$ cat src/rtl/rpn_engine.sv
// rpn_engine: evaluates integer RPN expressions from a uart_rx byte stream,
// emitting one result or error pulse per line terminator.
module rpn_engine #(
    parameter int WIDTH = 16,
    parameter int DEPTH = 8
) (
    input  logic                       clk,
    input  logic                       rst_n,
    input  logic [7:0]                 rx_data,
    input  logic                       rx_ready,
    output logic [WIDTH-1:0]           result,
    output logic                       result_valid,
    output logic                       result_err,
    output logic [$clog2(DEPTH):0]     depth
);
    localparam int AW = $clog2(DEPTH);
    localparam int PW = AW + 1;

    typedef enum logic [1:0] {IDLE, FLUSH, EXEC} state_t;

    state_t                      state_q, state_d;
    logic [WIDTH-1:0]            acc_q, acc_d;
    logic                        num_q, num_d;
    logic                        err_q, err_d;
    logic                        ready_q;
    logic [7:0]                  op_q, op_d;
    logic [DEPTH-1:0][WIDTH-1:0] stk_q, stk_d;
    logic [PW-1:0]               ptr_q, ptr_d;
    logic [WIDTH-1:0]            result_q, result_d;
    logic                        rv_q, rv_d, re_q, re_d;
    logic [AW-1:0]               top_i, nxt_i;
    logic [WIDTH-1:0]            x, y, alu;
    logic                        byte_ev, is_digit, is_tok, is_term;

    assign byte_ev  = rx_ready && !ready_q && state_q == IDLE;
    assign is_digit = rx_data >= 8'h30 && rx_data <= 8'h39;
    assign is_tok   = rx_data == 8'h20 || rx_data == 8'h2B || rx_data == 8'h2D || rx_data == 8'h2A
                   || rx_data == 8'h3D || rx_data == 8'h0D || rx_data == 8'h0A;
    assign is_term  = op_q == 8'h3D || op_q == 8'h0D || op_q == 8'h0A;
    assign top_i    = ptr_q[AW-1:0] - AW'(1);
    assign nxt_i    = ptr_q[AW-1:0] - AW'(2);
    assign x        = stk_q[top_i];
    assign y        = stk_q[nxt_i];
    assign alu      = op_q == 8'h2B ? y + x : op_q == 8'h2D ? y - x : y * x;

    always_comb begin
        state_d  = state_q;
        acc_d    = acc_q;
        num_d    = num_q;
        err_d    = err_q;
        op_d     = op_q;
        stk_d    = stk_q;
        ptr_d    = ptr_q;
        result_d = result_q;
        rv_d     = 1'b0;
        re_d     = 1'b0;
        case (state_q)
            IDLE: begin
                if (byte_ev && is_digit) begin
                    acc_d = acc_q * WIDTH'(10) + WIDTH'(rx_data[3:0]);
                    num_d = 1'b1;
                end else if (byte_ev && is_tok) begin
                    op_d    = rx_data;
                    state_d = FLUSH;
                end
            end
            FLUSH: begin
                if (num_q && ptr_q == PW'(DEPTH)) begin
                    err_d = 1'b1;
                end else if (num_q) begin
                    stk_d[ptr_q[AW-1:0]] = acc_q;
                    ptr_d = ptr_q + PW'(1);
                end
                acc_d   = '0;
                num_d   = 1'b0;
                state_d = EXEC;
            end
            EXEC: begin
                state_d = IDLE;
                if (is_term) begin
                    rv_d     = !err_q && ptr_q != '0;
                    re_d     = !rv_d;
                    result_d = rv_d ? x : result_q;
                    ptr_d    = '0;
                    err_d    = 1'b0;
                end else if (op_q != 8'h20 && ptr_q < PW'(2)) begin
                    err_d = 1'b1;
                end else if (op_q != 8'h20) begin
                    stk_d[nxt_i] = alu;
                    ptr_d = ptr_q - PW'(1);
                end
            end
            default: state_d = IDLE;
        endcase
    end

    // ready_q resets high so a level held across reset release is not a byte
    always_ff @(posedge clk or negedge rst_n) begin
        if (!rst_n) begin
            state_q  <= IDLE;
            acc_q    <= '0;
            num_q    <= 1'b0;
            err_q    <= 1'b0;
            ready_q  <= 1'b1;
            op_q     <= '0;
            stk_q    <= '0;
            ptr_q    <= '0;
            result_q <= '0;
            rv_q     <= 1'b0;
            re_q     <= 1'b0;
        end else begin
            state_q  <= state_d;
            acc_q    <= acc_d;
            num_q    <= num_d;
            err_q    <= err_d;
            ready_q  <= rx_ready;
            op_q     <= op_d;
            stk_q    <= stk_d;
            ptr_q    <= ptr_d;
            result_q <= result_d;
            rv_q     <= rv_d;
            re_q     <= re_d;
        end
    end

    assign result       = result_q;
    assign result_valid = rv_q;
    assign result_err   = re_q;
    assign depth        = ptr_q;
endmodule
$ cat config.mk
export PLATFORM = ihp-sg13g2
export DESIGN_NAME = rpn_engine
export DESIGN_NICKNAME = d
export VERILOG_FILES = /design/src/rtl/rpn_engine.sv
export SDC_FILE = /design/constraint.sdc
export NUM_CORES = 1
export LEC_CHECK = 0
export ABC_AREA = 1
export BUFFER_PORTS_ARGS = -buffer_cell sg13g2_buf_2
export CAP_MARGIN = 20
export CORE_ASPECT_RATIO = 2
export CORE_MARGIN = 20
export CORE_UTILIZATION = 40
export CTS_BUF_LIST = sg13g2_buf_4
export DETAILED_ROUTE_END_ITERATION = 8
export HOLD_SLACK_MARGIN = 0.08
export SYNTH_ARGS = -nofsm -noshare
export SYNTH_HDL_FRONTEND = slang
export SYNTH_SLANG_ARGS = --single-unit
$ cat constraint.sdc
create_clock -name clk -period 4.7 [get_ports clk]
set_input_delay 0.47 -clock clk [delete_from_list [all_inputs] [get_ports clk]]
set_output_delay 0.47 -clock clk [all_outputs]
set_load 0.005 [all_outputs]
## Yosys cells after proc, flatten, opt, wreduce, memory -nomap -nowiden

Cells that the tools add are included.

| word-level totals | value |
|---|---|
| register bits after elaboration | 179 |
| input bits | 11 |
| output and inout port bits | 22 |
| word-level logic and storage cells | 135 |

| cells by class | value |
|---|---|
| add/subtract/negate cells | 7 |
| multipliers | 2 |
| $lt $le $gt $ge | 8 |
| eq/ne operators | 28 |
| muxes and demuxes | 39 |
| bitwise logic cells | 1 |
| reductions and logical operators | 32 |

Operator list:

| kind | number |
|---|---|
| two-way mux 128 bit | 5 |
| bitwise mux 128 bit | 2 |
| one-hot mux 128 bit (2 select lines) | 1 |
| two-way mux 16 bit | 7 |
| binary-select mux 16 bit (select 3 bit) | 2 |
| demux 16 bit (select 3 bit) | 2 |
| == test 8 x 6 -> 1 bit, second input constant | 8 |
| == test 8 x 4 -> 1 bit, second input constant | 4 |
| one-hot mux 16 bit (2 select lines) | 1 |
| two-way mux 4 bit | 5 |
| adder 16 bit | 1 |
| adder 16 x 4 -> 16 bit | 1 |
| multiplier 16 x 16 -> 16 bit | 1 |
| multiplier 16 x 3 -> 15 bit, second input constant | 1 |
| subtractor 16 bit | 1 |
| inequality test 2 bit, second input constant | 7 |
| less-than comparator 3 x 4 -> 1 bit, second input constant | 3 |
| logical AND 1 bit | 10 |
| inequality test 3 bit, second input constant | 3 |
| AND reduction 3 bit | 3 |
| >= comparator 8 x 6 -> 1 bit, second input constant | 1 |
| <= comparator 8 x 6 -> 1 bit, second input constant | 1 |
| logical OR 1 bit | 8 |
| two-way mux 1 bit | 8 |
| 23 further kinds | 31 |

## Depth between registers and ports, before layout

Gate-level depths: netlist of the first run.

| depth | value |
|---|---|
| word-level depth | 11 |
| gate-level depth with buffers | 50 |
| depth with buffers taken out | 45 |

## Least setup slack after synthesis of the first run

No wires, ideal clock.

| timing path | value |
|---|---|
| kind | register -> register |
| start | reg ptr_q[1] (netlist: depth[1]) |
| end | reg stk_q[47] (netlist name) |
| arrival time | 3.299 ns |
| slack | 1.279 ns |
| stages on the path, launching flop included | 41 |
| period minus slack after synthesis | 3.421 ns |
| path through | dfrbpq_1 buf_16 buf_16 nand2_2 buf_8 nor2_2 buf_8 nand2_2 o21ai_1 nor2_2 inv_2 nor2_2 buf_8 nor2_1 inv_2 nand2b_1 nand2_1 xnor2_1 [5 not listed] xor2_1 nand2_2 nand2_1 xor2_1 nand2b_2 nand2_1 xnor2_1 nand3_1 nand2_2 nand2_2 nand2_2 nand3_1 nand2_2 nand2_2 nand2_2 buf_8 nand2_2 a21oi_2 |

| between the ends | value |
|---|---|
| word-level cells in the longest chain between the ends | 11 |
| elaborated cells between the ends (all ways) | 36 |

RTL lines:

| element | line | text |
|---|---|---|
| start, declared | 28 | `logic [PW-1:0] ptr_q, ptr_d;` |
| start signal, assigned | 119 | `ptr_q <= ptr_d;` |
| subtractor 3 x 2 -> 3 bit / subtractor 3 x 1 -> 3 bit (equally long branches) | 41, 40 |  |
| binary-select mux 16 bit (select 3 bit), on equally long branches | 43, 42 |  |
| two-way mux 16 bit, on equally long branches | 43, 42 |  |
| multiplier 16 x 16 -> 16 bit / subtractor 16 bit (equally long branches) | 44 | `assign alu = op_q == 8'h2B ? y + x : op_q == 8'h2D ? y - x : y * x;` |
| two-way mux 16 bit (2 in a row) | 44 |  |
| bitwise mux 128 bit | 89 | `stk_d[nxt_i] = alu;` |
| two-way mux 128 bit | 88 | `end else if (op_q != 8'h20) begin` |
| two-way mux 128 bit | 86 | `end else if (op_q != 8'h20 && ptr_q < PW'(2)) begin` |
| two-way mux 128 bit | 80 | `if (is_term) begin` |
| one-hot mux 128 bit (2 select lines) | 57 | `case (state_q)` |
| end signal, assigned | 118 | `stk_q <= stk_d;` |
| end, declared | 27 | `logic [DEPTH-1:0][WIDTH-1:0] stk_q, stk_d;` |

Parallel ways exist; a longest one is shown, timed or not. The select of a mux whose other input is x is not followed.
A chain may end at the register's enable or synchronous reset.

## Final worst setup path of the first run

| timing path | value |
|---|---|
| start | reg ptr_q[0] (netlist: depth[0]) |
| end | reg stk_q[63] (netlist name) |

Same word-level chain as after synthesis.

==> out/results.txt, run 1 <==
Status -> finished with violations
Failing checks -> fanout limit
Mapped Cells -> 2736
CTS buffer count -> 49
Peak supply drop -> 8060 uV
DIE WIDTH -> 243 um
Dpl cells -> 2767
Main synth FF type -> dfrbpq_1
Post-DRT Antenna Nets -> 0
Kind of critical path -> reg -> reg
Largest net degree at the start of global routing -> 17
Number of global-route vias before repair -> 17500
Num rows -> 106
Final period util -> 0.942
Global-route wire length before repair -> 131000 um
Max frequency -> 226 MHz
Avg Vias per Cell -> 6.93
Final net count -> 2865
Gr ovfl total -> 0
Initial core utilization -> 0.407
Setup TNS -> 0 ns
Post-synth top area share -> 0.265
Slew margin rel. -> 0.616
Top Family by Delay on Critical Path -> compound AO/OA/AOI/OAI gates
Worst skew pair latency -> 0.44 ns
Crit path max fanout -> 8
Synth-to-Final Area Change -> -0.0988%
H-tree Lvls -> 5
PD cells -> 256 mW/mm2
CP max stage delay -> 0.23 ns
Startpoint types -> register
Metal2 wire length -> 46100 um
Hold WC Path Type -> in -> reg
TAP cells -> 0
Worst reg-to-reg path cell count -> 34
Final hold vios -> 0
Hold Path Cell Cnt -> 2
Mapped Area -> 0.0331 mm2
Pins over their fanout limit -> 1
Share of cells above drive strength 1 -> 0.132
Total die area -> 0.109 mm2
Area leader, netlist -> dfrbpq_1
Reg clk slew, reported paths -> 0.04 ns
Drc violations -> 0
Synth area leaders -> dfrbpq_1 27%, nand2_1 11%, nor2_1 6.7%, xnor2_1 6.2%, a22oi_1 5.7%
I/O pin cnt -> 33
Worst-Margin Slew -> 0.962 ns
Hold_buf cts -> 0
CTS tree -> done
Arr. time, crit path -> 4.73 ns
Number of library cell types mapped by synthesis -> 37
Final Setup Violations -> 0
Post-Syn Nets -> 2747
Clock sink count -> 179
Core area -> 0.0814 mm2
Max-cap violations -> 0
GRT Resource Usage Total -> 0.107
Final slew viol count -> 0
Max clock buf depth -> 3
DRT iter0 DRCs -> 1881
WL Metal4 -> 15500 um
Leakage -> 3110 nW
Top routing layer in use -> Metal5
Critical Path End Type -> register
CP Depth -> 34
Metal3 routed WL -> 28000 um
Buffers added on ports -> 32
DRT Wirelength -> 89900 um
Flops & latches, synth -> 179
Final Instance Count excl. Fillers -> 2865
Vert. Die Dim -> 447 um
Drt pass-1 iters -> 5
Crit path top cell by count -> a21oi_1
Crit path required time -> 5.00 ns
Synth warn -> 1
Setup Skew -> 0.0237 ns
CP bufs+invs -> 6
Final Critical Period -> 4.43 ns
Worst hold slack -> 0.173 ns
WL per Instance -> 31.4 um
Post-synthesis sequential area ratio -> 0.265
Vias -> 19900
Root buffer cell -> buf_4
Hpwl dp -> 73300 um
Ant diodes -> 0
Placer congestion estimate -> 0.545
Slowest library cell on the worst path -> dfrbpq_2
Syn avg cell area -> 12.1 um2
Fillers -> 5387
Antenna violations before repair -> 1
==> final timing paths <==
| check | from | end | slack, ns |
|---|---|---|---|
| worst min register to register | stk_q[116] | stk_q[116] | 0.30 |
| min in group asynchronous | rst_n | err_q | 0.33 |
| max in group asynchronous | rst_n | result[15] | 3.24 |
| worst max-delay path | depth[0] | stk_q[63] | 0.27 |
| worst min-delay path | rx_ready | ready_q | 0.17 |
| worst max register to register | depth[0] | stk_q[63] | 0.27 |
==> cell families after synthesis <==
| group | share of synthesized area |
|---|---|
| buffers and inverters | 0.142 |
| DFF | 0.265 |
| and+or+nand+nor | 0.326 |
| xor gates and xnor gates | 0.0957 |
| AOI/OAI and AO/OA | 0.171 |
| muxes | 0.000548 |
==> routing by layer <==
metal	track usage	vias up
Metal2	0.303	9053
Metal5	0	-
Metal4	0.0280	64
Metal3	0.119	1515
Metal1	-	9219
==> Yosys cell counts (3+ instances only) <==
library cell / number
nand2_2: 110
buf_2: 17
nor2b_1: 31
nand3_1: 163
nor4_1: 5
buf_16: 9
nand2b_2: 10
xor2_1: 77
buf_1: 93
buf_8: 64
nand2b_1: 45
o21ai_1: 159
nand3b_1: 10
a21oi_2: 29
nor2_2: 46
nor3_1: 23
inv_2: 23
inv_4: 9
a21oi_1: 188
dlygate4sd2_1: 3
inv_1: 222
nand4_1: 12
nor2_1: 306
and2_1: 25
a21o_1: 13
xnor2_1: 141
a221oi_1: 3
buf_4: 27
dfrbpq_1: 179
nand2_1: 510
a22oi_1: 173
==> where the power goes <==
part	internal, W	switching [W]
Sequential	0.00239	0.000154
Combinational	0.00173	0.00337
Clock	0.000391	0.000414
Total	0.00451	0.00394
==> stage by stage <==
step | util | total power (W) | area [um2] | worst slack (ns)
2_1_floorplan | - | 0.00655 | 33100 | 1.28
3_3_place_gp | 0.391 | 0.00723 | 31800 | 0.0396
3_5_place_dp | 0.391 | 0.00731 | 31800 | -0.0678
4_1_cts | 0.400 | 0.00810 | 32600 | 0.00593
5_1_grt | 0.406 | 0.00897 | 33100 | -0.0175
6_report | 0.406 | 0.00845 | 33100 | 0.272
==> state kept, by name, summed over array words and instances, names as in the netlist <==
register,flops
acc_q,16
depth,4
err_q,1
num_q,1
op_q,8
ready_q,1
result,16
result_err,1
result_valid,1
state_q,2
stk_q,128
==> timing repair <==
| item | in CTS | in global routing |
|---|---|---|
| gates cloned | 0 | 0 |
| hold endpoints to repair | 0 | 0 |
| endpoints found under the setup margin | 24 | 56 |
| pin swaps | 0 | 13 |
| resized for setup | 1 | 27 |
| setup buffers | 0 | 36 |
==> layout by cell type (no fill, tap or decap), types with 31 or more instances in the layout <==
| cell type | count |
|---|---|
| nand2_1 | 508 |
| nor2_1 | 301 |
| inv_1 | 233 |
| buf_1 | 201 |
| a21oi_1 | 185 |
| dfrbpq_1 | 177 |
| a22oi_1 | 173 |
| nand3_1 | 163 |
| o21ai_1 | 159 |
| xnor2_1 | 141 |
| nand2_2 | 112 |
| xor2_1 | 77 |
| buf_2 | 69 |
| nor2_2 | 51 |
| buf_4 | 51 |
| nand2b_1 | 44 |
| a21oi_2 | 32 |
| nor2b_1 | 31 |
==> area by class of cell <==
type                       count  area, um2  area share
clock buffer                  49        711      0.0215
clock inverter                13       70.8     0.00214
inverter                     256       1510      0.0458
multi-input combinational   2088      19700       0.596
sequential                   179       8770       0.265
timing repair buffer         280       2300      0.0697
(Power assumes the default switching activity.)
==> run 2: changes to the inputs <==
Settings changed: BUFFER_PORTS_ARGS -buffer_cell sg13g2_buf_2 to -buffer_cell sg13g2_buf_4, CELL_PAD_IN_SITES_DETAIL_PLACEMENT set to 1, CELL_PAD_IN_SITES_GLOBAL_PLACEMENT set to 1, PLACE_DENSITY_LB_ADDON set to 0.1.
Clock period 4.7 ns to 5.3 ns, I/O delays scaled along.
==> out/results.txt, run 2 (synthesis gave the netlist of run 1 again) <==
Hold_sp -> rx_ready
Final Setup Violations -> 0
Psw -> 0.00353 W
Vert. Die Dim -> 447 um
DIE WIDTH -> 243 um
I/O pin cnt -> 33
Tot Pwr -> 0.00730 W
Worst-Margin Slew -> 1.03 ns
DRT Wirelength -> 98000 um
Hold_buf cts -> 0
Number of global-route vias before repair -> 18400
Final slew viol count -> 0
Final Instance Count excl. Fillers -> 2814
Sw Share -> 0.483
H-tree Lvls -> 5
Metal2 wire length -> 56900 um
Root buffer cell -> buf_4
Synth-to-Final Area Change -> -1.39%
Failing checks -> fanout limit
Num rows -> 106
Worst skew pair latency -> 0.44 ns
Core area -> 0.0814 mm2
Register share of total power -> 0.310
CTS tree -> done
Drt pass-1 iters -> 4
Final Critical Period -> 4.82 ns
GRT Resource Usage Total -> 0.118
Gr ovfl total -> 0
WL per Instance -> 34.8 um
Vias -> 19100
Startpoint types -> register
Biggest register -> stk_q
Antenna violations before repair -> 0
Hpwl dp -> 80800 um
Crit path top cell by count -> nand2_2
Placer congestion estimate -> 0.491
CTS buffer count -> 49
Max frequency -> 207 MHz
Clk pwr share -> 0.100
Slowest library cell on the worst path -> dfrbpq_1
Drc violations -> 0
Final hold vios -> 0
Peak supply drop -> 6090 uV
Total die area -> 0.109 mm2
Final period util -> 0.910
Worst reg-to-reg path cell count -> 32
Kind of critical path -> reg -> reg
Setup Skew -> 0.0191 ns
TAP cells -> 0
Ant diodes -> 0
Arr. time, crit path -> 5.13 ns
Share of cells above drive strength 1 -> 0.118
Crit path required time -> 5.60 ns
Crit path max fanout -> 8
RR Endpoint -> stk_q[125]
Max clock buf depth -> 3
Hold Path Cell Cnt -> 2
Commonest non-fill, non-tap cell in the layout -> nand2_1
Status -> finished with violations
Max FFs per register -> 128
Hold Path Sink -> ready_q
DRT iter0 DRCs -> 1375
Reg clk slew, reported paths -> 0.05 ns
Commonest cells after routing, fill and taps aside -> 509 x nand2_1, 306 x nor2_1, 235 x inv_1
Combinational power share -> 0.589
Critical Path End Type -> register
RSZ-0062 raised after global routing -> no
Global-route wire length before repair -> 143000 um
Reg-to-reg startpoint -> depth[1]
Dpl cells -> 2742
CP max stage delay -> 0.32 ns
Avg Vias per Cell -> 6.78
Int Pwr -> 0.00377 W
Clock sink count -> 179
PD cells -> 224 mW/mm2
Pins over their fanout limit -> 1
Final net count -> 2814
Register-to-Register Setup Slack -> 0.48 ns
Metal3 routed WL -> 32800 um
Setup TNS -> 0 ns
Initial core utilization -> 0.407
Hold WC Path Type -> in -> reg
Slew margin rel. -> 0.588
Post-DRT Antenna Nets -> 0
Max-cap violations -> 0
Buffers added on ports -> 32
WL Metal4 -> 8270 um
Leakage -> 2870 nW
Largest net degree at the start of global routing -> 17
[run 2: changes by cell type in the layout (fill, tap and decap cells not counted), sizes merged]
cell | previous run | this run
buf | 329 | 278
[run 2: how the worst max path moves through the flow]
stage | slack (ns) | to | start
finish | 0.48 | stk_q[125] | depth[1]
CTS | 0.33 | stk_q[110] | depth[1]
floorplan | 1.88 | stk_q[47] | depth[1]
global route | 0.02 | stk_q[110] | depth[0]
detailed placement | 0.37 | stk_q[79] | depth[1]
global placement | 0.47 | stk_q[110] | depth[1]
[run 2: power groups by stage]
stage,clock network (W),registers [W],logic (W)
4_1_cts,0.000733,0.00227,0.00429
5_1_grt,0.000796,0.00228,0.00474
3_3_place_gp,0,0.00229,0.00416
6_report,0.000733,0.00227,0.00430
2_1_floorplan,0,0.00221,0.00361
3_5_place_dp,0,0.00229,0.00427
[run 2: critical path: cells and delay by family (launching register included)]
| kind | cells | cell delay, ns |
|---|---|---|
| and+or+nand+nor | 20 | 2.29 |
| xor gates and xnor gates | 4 | 0.63 |
| AOI/OAI and AO/OA | 4 | 0.69 |
| buffers and inverters | 4 | 0.76 |
| DFF | 1 | 0.32 |
[run 2: per-layer routing]
metal	GRT usage	share of wire
Metal5	0	0.00037
Metal4	0.0148	0.084
Metal3	0.140	0.33
Metal2	0.339	0.58
[run 2: stage by stage]
step	area, um2	setup WS, ns	util	hold WS, ns
floorplan	33100	1.88	-	0.267
global placement	31700	0.472	0.390	0.278
detailed placement	31700	0.367	0.390	0.285
CTS	32500	0.334	0.400	0.193
global route	32600	0.0194	0.401	0.163
finish	32600	0.477	0.401	0.236
[run 2: area by class of cell]
cell class / instances / area (um2)
Sequential cell: 179 / 8770
Inverter: 256 / 1510
Clock buffer: 49 / 711
Timing Repair Buffer: 229 / 1940
Clock inverter: 13 / 70.8
Multi-Input combinational cell: 2088 / 19600
Fill cell: 6333 / 48700
[run 2: what timing repair did]
item	CTS	global route
hold endpoints to repair	0	0
resized for setup	0	6
setup endpoints to repair	0	28
setup buffers	0	10
==> run 3: changes to the inputs <==
Clock period 5.3 ns to 5.95 ns, I/O delays scaled along.
==> out/results.txt, run 3 (synthesis gave the netlist of run 1 again) <==
Status -> finished with violations
Failing checks -> fanout limit
DIE WIDTH -> 243 um
RSZ-0062 raised after global routing -> no
Hold WC Path Type -> in -> reg
Biggest register -> stk_q
Commonest cells after routing, fill and taps aside -> 510 x nand2_1, 306 x nor2_1, 235 x inv_1
Post-DRT Antenna Nets -> 0
Reg clk slew, reported paths -> 0.05 ns
Worst setup margin -> 0.661 ns
H-tree Lvls -> 5
Dpl cells -> 2738
Worst-Margin Slew -> 0.899 ns
Drt pass-1 iters -> 5
Final hold vios -> 0
Post-cts gate resize count -> 0
Setup TNS -> 0 ns
Crit path top cell by count -> a21oi_1
Hpwl dp -> 82300 um
Hold_buf cts -> 0
Clock sink count -> 179
Buffers added on ports -> 32
Core area -> 0.0814 mm2
Metal2 wire length -> 58400 um
Drc violations -> 0
Startpoint types -> register
DRT Wirelength -> 99800 um
Max clock buf depth -> 3
Vert. Die Dim -> 447 um
Pins over their fanout limit -> 1
Total die area -> 0.109 mm2
Number of global-route vias before repair -> 18200
WL per Instance -> 35.6 um
Max frequency -> 189 MHz
Placer congestion estimate -> 0.512
Post-CTS Setup Bufs -> 0
Setup Skew -> 0.0211 ns
GRT Resource Usage Total -> 0.120
Crit path required time -> 6.24 ns
Arr. time, crit path -> 5.58 ns
Peak supply drop -> 6270 uV
Ant diodes -> 0
Slew margin rel. -> 0.642
Final net count -> 2800
Worst skew pair latency -> 0.43 ns
Root buffer cell -> buf_4
TAP cells -> 0
Commonest non-fill, non-tap cell in the layout -> nand2_1
Kind of critical path -> reg -> reg
Antenna violations before repair -> 0
Global-route wire length before repair -> 145000 um
Gr ovfl total -> 0
Share of cells above drive strength 1 -> 0.112
Final slew viol count -> 0
CTS buffer count -> 49
Final Setup Violations -> 0
DRT iter0 DRCs -> 1466
Final period util -> 0.889
CP max stage delay -> 0.58 ns
I/O pin cnt -> 33
Largest net degree at the start of global routing -> 17
Max FFs per register -> 128
Final Instance Count excl. Fillers -> 2800
Metal3 routed WL -> 32500 um
PD cells -> 199 mW/mm2
Crit path max fanout -> 8
Vias -> 19100
Slowest library cell on the worst path -> o21ai_1
WL Metal4 -> 8820 um
Pre-CTS setup slack -> 0.738 ns
DP Area -> 0.0317 mm2
Synth-to-Final Area Change -> -1.84%
Avg Vias per Cell -> 6.82
Leakage -> 2880 nW
Final Critical Period -> 5.29 ns
Critical Path End Type -> register
Max-cap violations -> 0
Num rows -> 106
CTS tree -> done
Design area -> 0.0325 mm2
Initial core utilization -> 0.407
-- run 3: layout make-up --
class,instances,area [um2]
Fill cell,6282,48900
Multi-Input combinational cell,2088,19600
Sequential cell,179,8770
Timing Repair Buffer,215,1790
Inverter,256,1510
Clock buffer,49,711
Clock inverter,13,70.8
-- run 3: layer usage --
layer | vias to the layer above | GRT usage | part of all wire
Metal4 | 9 | 0.0106 | 0.088
Metal1 | 9098 | - | -
Metal5 | - | 0 | 0.00076
Metal3 | 862 | 0.140 | 0.33
Metal2 | 9117 | 0.352 | 0.59
-- run 3: power breakdown --
| group | internal (W) | switching, W | total (W) |
|---|---|---|---|
| Sequential | 0.00189 | 0.000128 | 0.00202 |
| Clock | 0.000309 | 0.000339 | 0.000651 |
| Combinational | 0.00114 | 0.00267 | 0.00381 |
| Total | 0.00334 | 0.00314 | 0.00648 |
-- run 3: final timing paths --
path | startpoint | to | slack (ns) | cells after the start
max | depth[1] | stk_q[13] | 0.66 | 33
min | rx_ready | ready_q | 0.29 | 2
max reg2reg | depth[1] | stk_q[13] | 0.66 | 33
min reg2reg | op_q[4] | op_q[4] | 0.30 | 2
max in group asynchronous | rst_n | stk_q[66] | 4.21 | 6
min in group asynchronous | rst_n | acc_q[13] | 0.37 | 1
-- run 3: worst max-delay path: cells and delay by family, from the launching register on --
kind | cells | cell delay [ns]
simple gates | 11 | 1.10
compound gates | 13 | 2.48
buf+inv | 8 | 1.29
flops | 1 | 0.20
xor+xnor | 1 | 0.12
-- run 3: per-stage QoR --
| step | utilization | hold WS [ns] | power (W) |
|---|---|---|---|
| global route | 0.399 | 0.218 | 0.00693 |
| CTS | 0.399 | 0.258 | 0.00646 |
| global placement | 0.390 | 0.277 | 0.00573 |
| finish | 0.399 | 0.292 | 0.00648 |
| floorplan | - | 0.267 | 0.00518 |
| detailed placement | 0.390 | 0.285 | 0.00582 |
